$ cat config.mk
export PLATFORM = asap7
export DESIGN_NAME = mem_burst_master
export DESIGN_NICKNAME = d
export VERILOG_FILES = /design/src/rtl/mem_burst_master.sv
export SDC_FILE = /design/constraint.sdc
export NUM_CORES = 1
export LEC_CHECK = 0
export ABC_AREA = 1
export BUFFER_PORTS_ARGS = -buffer_cell BUFx2_ASAP7_75t_R
export CAP_MARGIN = 20
export CORE_ASPECT_RATIO = 0.8
export CORE_MARGIN = 1
export CORE_UTILIZATION = 25
export CORNER = BC
export CTS_CLUSTER_DIAMETER = 50
export DETAILED_ROUTE_END_ITERATION = 12
export PLACE_DENSITY_LB_ADDON = 0.25
export SLEW_MARGIN = 20
export SYNTH_ARGS = -nofsm -noshare
export SYNTH_HDL_FRONTEND = slang
export SYNTH_SLANG_ARGS = --single-unit
export TNS_END_PERCENT = 50
$ cat constraint.sdc
# times in ps, capacitances in fF
create_clock -name clk_i -period 250 [get_ports clk_i]
set_input_delay 62.5 -clock clk_i [delete_from_list [all_inputs] [get_ports clk_i]]
set_output_delay 62.5 -clock clk_i [all_outputs]
set_load 1 [all_outputs]
$ cat src/rtl/mem_burst_master.sv
// rtl/mem_burst_master.sv - burst memory master: pattern writes and read-and-check bursts
module mem_burst_master #(
  parameter int WIDTH      = 16,
  parameter int DEPTH      = 16,
  parameter int ADDR_WIDTH = 4
) (
  input  logic                  clk_i,
  input  logic                  rst_i,
  input  logic                  cmd_valid_i,
  output logic                  cmd_ready_o,
  input  logic                  cmd_wr_i,
  input  logic [ADDR_WIDTH-1:0] cmd_addr_i,
  input  logic [ADDR_WIDTH:0]   cmd_len_i,
  input  logic [WIDTH-1:0]      cmd_seed_i,
  output logic [ADDR_WIDTH-1:0] addr_o,
  output logic [WIDTH-1:0]      wdata_o,
  input  logic [WIDTH-1:0]      rdata_i,
  output logic                  wr_rd_o,
  output logic                  valid_o,
  input  logic                  ready_i,
  output logic                  busy_o,
  output logic                  done_o,
  output logic                  err_o,
  output logic [ADDR_WIDTH:0]   err_cnt_o,
  output logic [ADDR_WIDTH-1:0] first_err_addr_o
);

  typedef enum logic [1:0] {IDLE, ISSUE, DONE} state_t;

  localparam logic [ADDR_WIDTH:0] DEPTH_L = (ADDR_WIDTH+1)'(DEPTH);

  state_t                state_q;
  logic                  wr_q;
  logic [ADDR_WIDTH-1:0] addr_q;
  logic [WIDTH-1:0]      wdata_q;
  logic [ADDR_WIDTH:0]   beat_q;
  logic [ADDR_WIDTH:0]   len_q;
  logic                  err_q;
  logic [ADDR_WIDTH:0]   err_cnt_q;
  logic [ADDR_WIDTH-1:0] first_err_q;

  logic xfer;
  logic last_beat;
  logic mismatch;

  // addr_q/wdata_q advance with the beat, so the outputs come straight from flops.
  assign xfer      = (state_q == ISSUE) && ready_i;
  assign last_beat = (beat_q == len_q - 1'b1);
  assign mismatch  = !wr_q && (rdata_i != wdata_q);

  always_ff @(posedge clk_i or negedge rst_i) begin
    if (!rst_i) begin
      state_q     <= IDLE;
      wr_q        <= 1'b0;
      addr_q      <= '0;
      wdata_q     <= '0;
      beat_q      <= '0;
      len_q       <= '0;
      err_q       <= 1'b0;
      err_cnt_q   <= '0;
      first_err_q <= '0;
    end else begin
      case (state_q)
        IDLE: begin
          if (cmd_valid_i) begin
            wr_q        <= cmd_wr_i;
            addr_q      <= cmd_addr_i;
            wdata_q     <= cmd_seed_i;
            beat_q      <= '0;
            len_q       <= (cmd_len_i > DEPTH_L) ? DEPTH_L : cmd_len_i;
            err_q       <= 1'b0;
            err_cnt_q   <= '0;
            first_err_q <= '0;
            state_q     <= (cmd_len_i == '0) ? DONE : ISSUE;
          end
        end
        ISSUE: begin
          if (xfer) begin
            if (mismatch) begin
              err_q     <= 1'b1;
              err_cnt_q <= err_cnt_q + 1'b1;
              if (!err_q) first_err_q <= addr_q;
            end
            beat_q  <= beat_q + 1'b1;
            addr_q  <= addr_q + 1'b1;
            wdata_q <= wdata_q + 1'b1;
            if (last_beat) state_q <= DONE;
          end
        end
        DONE:    state_q <= IDLE;
        default: state_q <= IDLE;
      endcase
    end
  end

  assign cmd_ready_o      = (state_q == IDLE);
  assign busy_o           = (state_q != IDLE);
  assign valid_o          = (state_q == ISSUE);
  assign done_o           = (state_q == DONE);
  assign wr_rd_o          = wr_q;
  assign addr_o           = addr_q;
  assign wdata_o          = wdata_q;
  assign err_o            = err_q;
  assign err_cnt_o        = err_cnt_q;
  assign first_err_addr_o = first_err_q;

endmodule

==> results.json <==
{
  "vias": 3347,
  "dp_cells": 559,
  "wl_um": 1050,
  "clk_latency_ps": 43,
  "numCtsBuffers": 5,
  "grt_pass1_vias": 3223,
  "reg2reg_slack_ps": 31,
  "placed_cell_area_um2": 56.9,
  "arrival_ps": 178,
  "start_util": 0.252,
  "ys_seq_area_frac": 0.348,
  "yosysUniqueCellTypes": 30,
  "end_kind": "primary output",
  "clk_pin_slew_ps": 18,
  "status": "finished clean",
  "ir_drop_mv": 5.76,
  "synth_area_per_cell_um2": 0.134,
  "crit_path_start_kind": "flop",
  "worst-path-max-fanout": 8,
  "hold_violations": 0,
  "via_per_inst": 5.89,
  "die_x_um": 17.3,
  "fin_hold_ws_ps": 30.4,
  "grtUsageTotal": 0.0524,
  "fin_area_um2": 57.9,
  "boundaryPins": 81,
  "final_common_cell": "BUFx2",
  "reg2reg_depth": 8,
  "period_minus_slack_ps": 241,
  "finalCritPeriodShare": 0.963,
  "cts.sink_count": 43,
  "drtAntennaViolNets": 0,
  "hpwl_um": 845,
  "drc": 0,
  "crit_required_ps": 188,
  "grt_remaining_overflow": 0,
  "cts_hold_repair.buffers": 0,
  "p_leak_nw": 29.4,
  "instances_no_fill": 568,
  "fin_nets": 523,
  "clock_skew_ps": 2.66,
  "cts_root_buf": "BUFx4",
  "drt_first_pass_iters": 4,
  "grt_max_degree": 44,
  "core_area_um2": 186,
  "final_cell_mix": "BUFx2 (81), INVx1 (58), DFFASRHQNx1 (43), TIEHIx1 (43), NOR2x1 (39)",
  "worstHoldPathType": "in -> reg",
  "tightestPinTransition_ps": 146,
  "hold_depth": 2,
  "globalplace.congestion": 0.519,
  "cts_setup_buffers": 0,
  "fmax_mhz": 4150,
  "post_cts_resized": 0,
  "crit_type": "reg -> out",
  "p_per_area_nw_per_um2": 35000,
  "wl_per_cell_um": 1.84,
  "final_util": 0.312,
  "syn-cell-area_um2": 46.9,
  "synth_cells": 350,
  "grt_pass1_wl_um": 1630,
  "maxCapViolations": 0,
  "core.rowCount": 45,
  "drive_gt1_frac": 0.360,
  "io_buffers": 80,
  "finalPower_mw": 2.03,
  "synthToLayoutAreaGrowth_pct": 23.6,
  "cts_tree": "done",
  "setup_violations": 0,
  "htreeDepth": 2,
  "ys_warn_count": 1,
  "maxSlewHeadroom": 0.544,
  "ys_ff_latch": 43,
  "drtIter0Drc": 36,
  "diodes": 0,
  "clock_path_buffers": 2,
  "slew_violations": 0,
  "fp.dieH_um": 14.2,
  "die-area_um2": 247
}
final timing paths:
check	start	to
max	state_q[0]	valid_o
min	cmd_len_i[2]	len_q[2]
max reg2reg	state_q[0]	first_err_addr_o[0]
min reg2reg	err_cnt_o[3]	err_cnt_o[3]
max in group asynchronous	rst_i	wdata_o[1]
min in group asynchronous	rst_i	wdata_o[12]
cell usage after synthesis:
cell / instances / area (µm²)
AOI22x1: 5 / 0.729
AO21x1: 22 / 1.92
NOR2x2: 4 / 0.583
AND2x2: 11 / 0.962
NAND3x2: 1 / 0.292
AND4x1: 1 / 0.102
AND3x2: 1 / 0.102
DFFASRHQNx1: 43 / 16.3
NOR3x1: 2 / 0.321
OAI22x1: 5 / 0.729
NOR2x1: 39 / 3.41
AO32x1: 3 / 0.350
OAI21x1: 18 / 2.10
INVx2: 2 / 0.117
AOI21x1: 13 / 1.52
BUFx2: 7 / 0.510
INVx1: 58 / 2.54
BUFx6f: 2 / 0.292
OA22x2: 1 / 0.146
OA211x2: 1 / 0.117
XOR2x2: 23 / 3.69
TIEHIx1: 1 / 0.0437
OR5x1: 1 / 0.117
NAND2x2: 3 / 0.437
NAND3x1: 5 / 0.802
AO22x1: 9 / 1.18
NAND2x1: 31 / 2.71
OA21x2: 13 / 1.33
XNOR2x2: 17 / 2.73
AND3x1: 8 / 0.700
cell families (layout without fill, tap and decap cells):
family / after synthesis / in the layout / synth area share
compound gates: 90 / 90 / 0.216
xor+xnor: 40 / 40 / 0.137
buf+inv: 69 / 155 / 0.0737
flops: 43 / 43 / 0.348
other cells: 1 / 43 / 0.000933
simple gates: 107 / 107 / 0.225
worst max-delay path, stage by stage (launching register included):
cell         delay, ps
DFFASRHQNx1         52
INVx2               13
NAND2x2             22
INVx1               25
BUFx2               21
registers in the layout (all words and copies together) (netlist names):
register          flops
addr_o                4
beat_q                5
err_cnt_o             5
err_o                 1
first_err_addr_o      4
len_q                 5
state_q               2
wdata_o              16
wr_rd_o               1
power by group:
group,internal [mW],total (mW),leakage (nW),switching (mW)
clock network,0.0826,0.172,0.718,0.0898
logic,0.632,1.29,23.8,0.658
registers,0.414,0.566,4.89,0.151
stage by stage:
stage	setup slack (ps)	setup TNS (ps)
after floorplan	55.1	0
after global placement	27.4	0
after detailed placement	26.2	0
after CTS	0.592	0
after global routing	-0.137	-0.137
final	9.15	0
metal layers:
layer | wire, µm | vias up | GRT usage
M1 | - | 1328 | -
M6 | 0 | 0 | 0
M5 | 37 | 0 | 0.0122
M4 | 72 | 44 | 0.0194
M7 | 0 | - | 0
M3 | 460 | 138 | 0.0959
M2 | 476 | 1837 | 0.129
cell type report:
class / count / area [µm²]
multi-input cells: 237 / 27.1
well taps: 90 / 2.62
clock inverters: 1 / 0.0875
clock buffers: 7 / 0.816
inverters: 60 / 2.65
flip-flops and latches: 43 / 16.3
tie cells: 43 / 1.88
fillers: 942 / 128
repair buffers: 87 / 6.50
(Power assumes the default switching activity.)
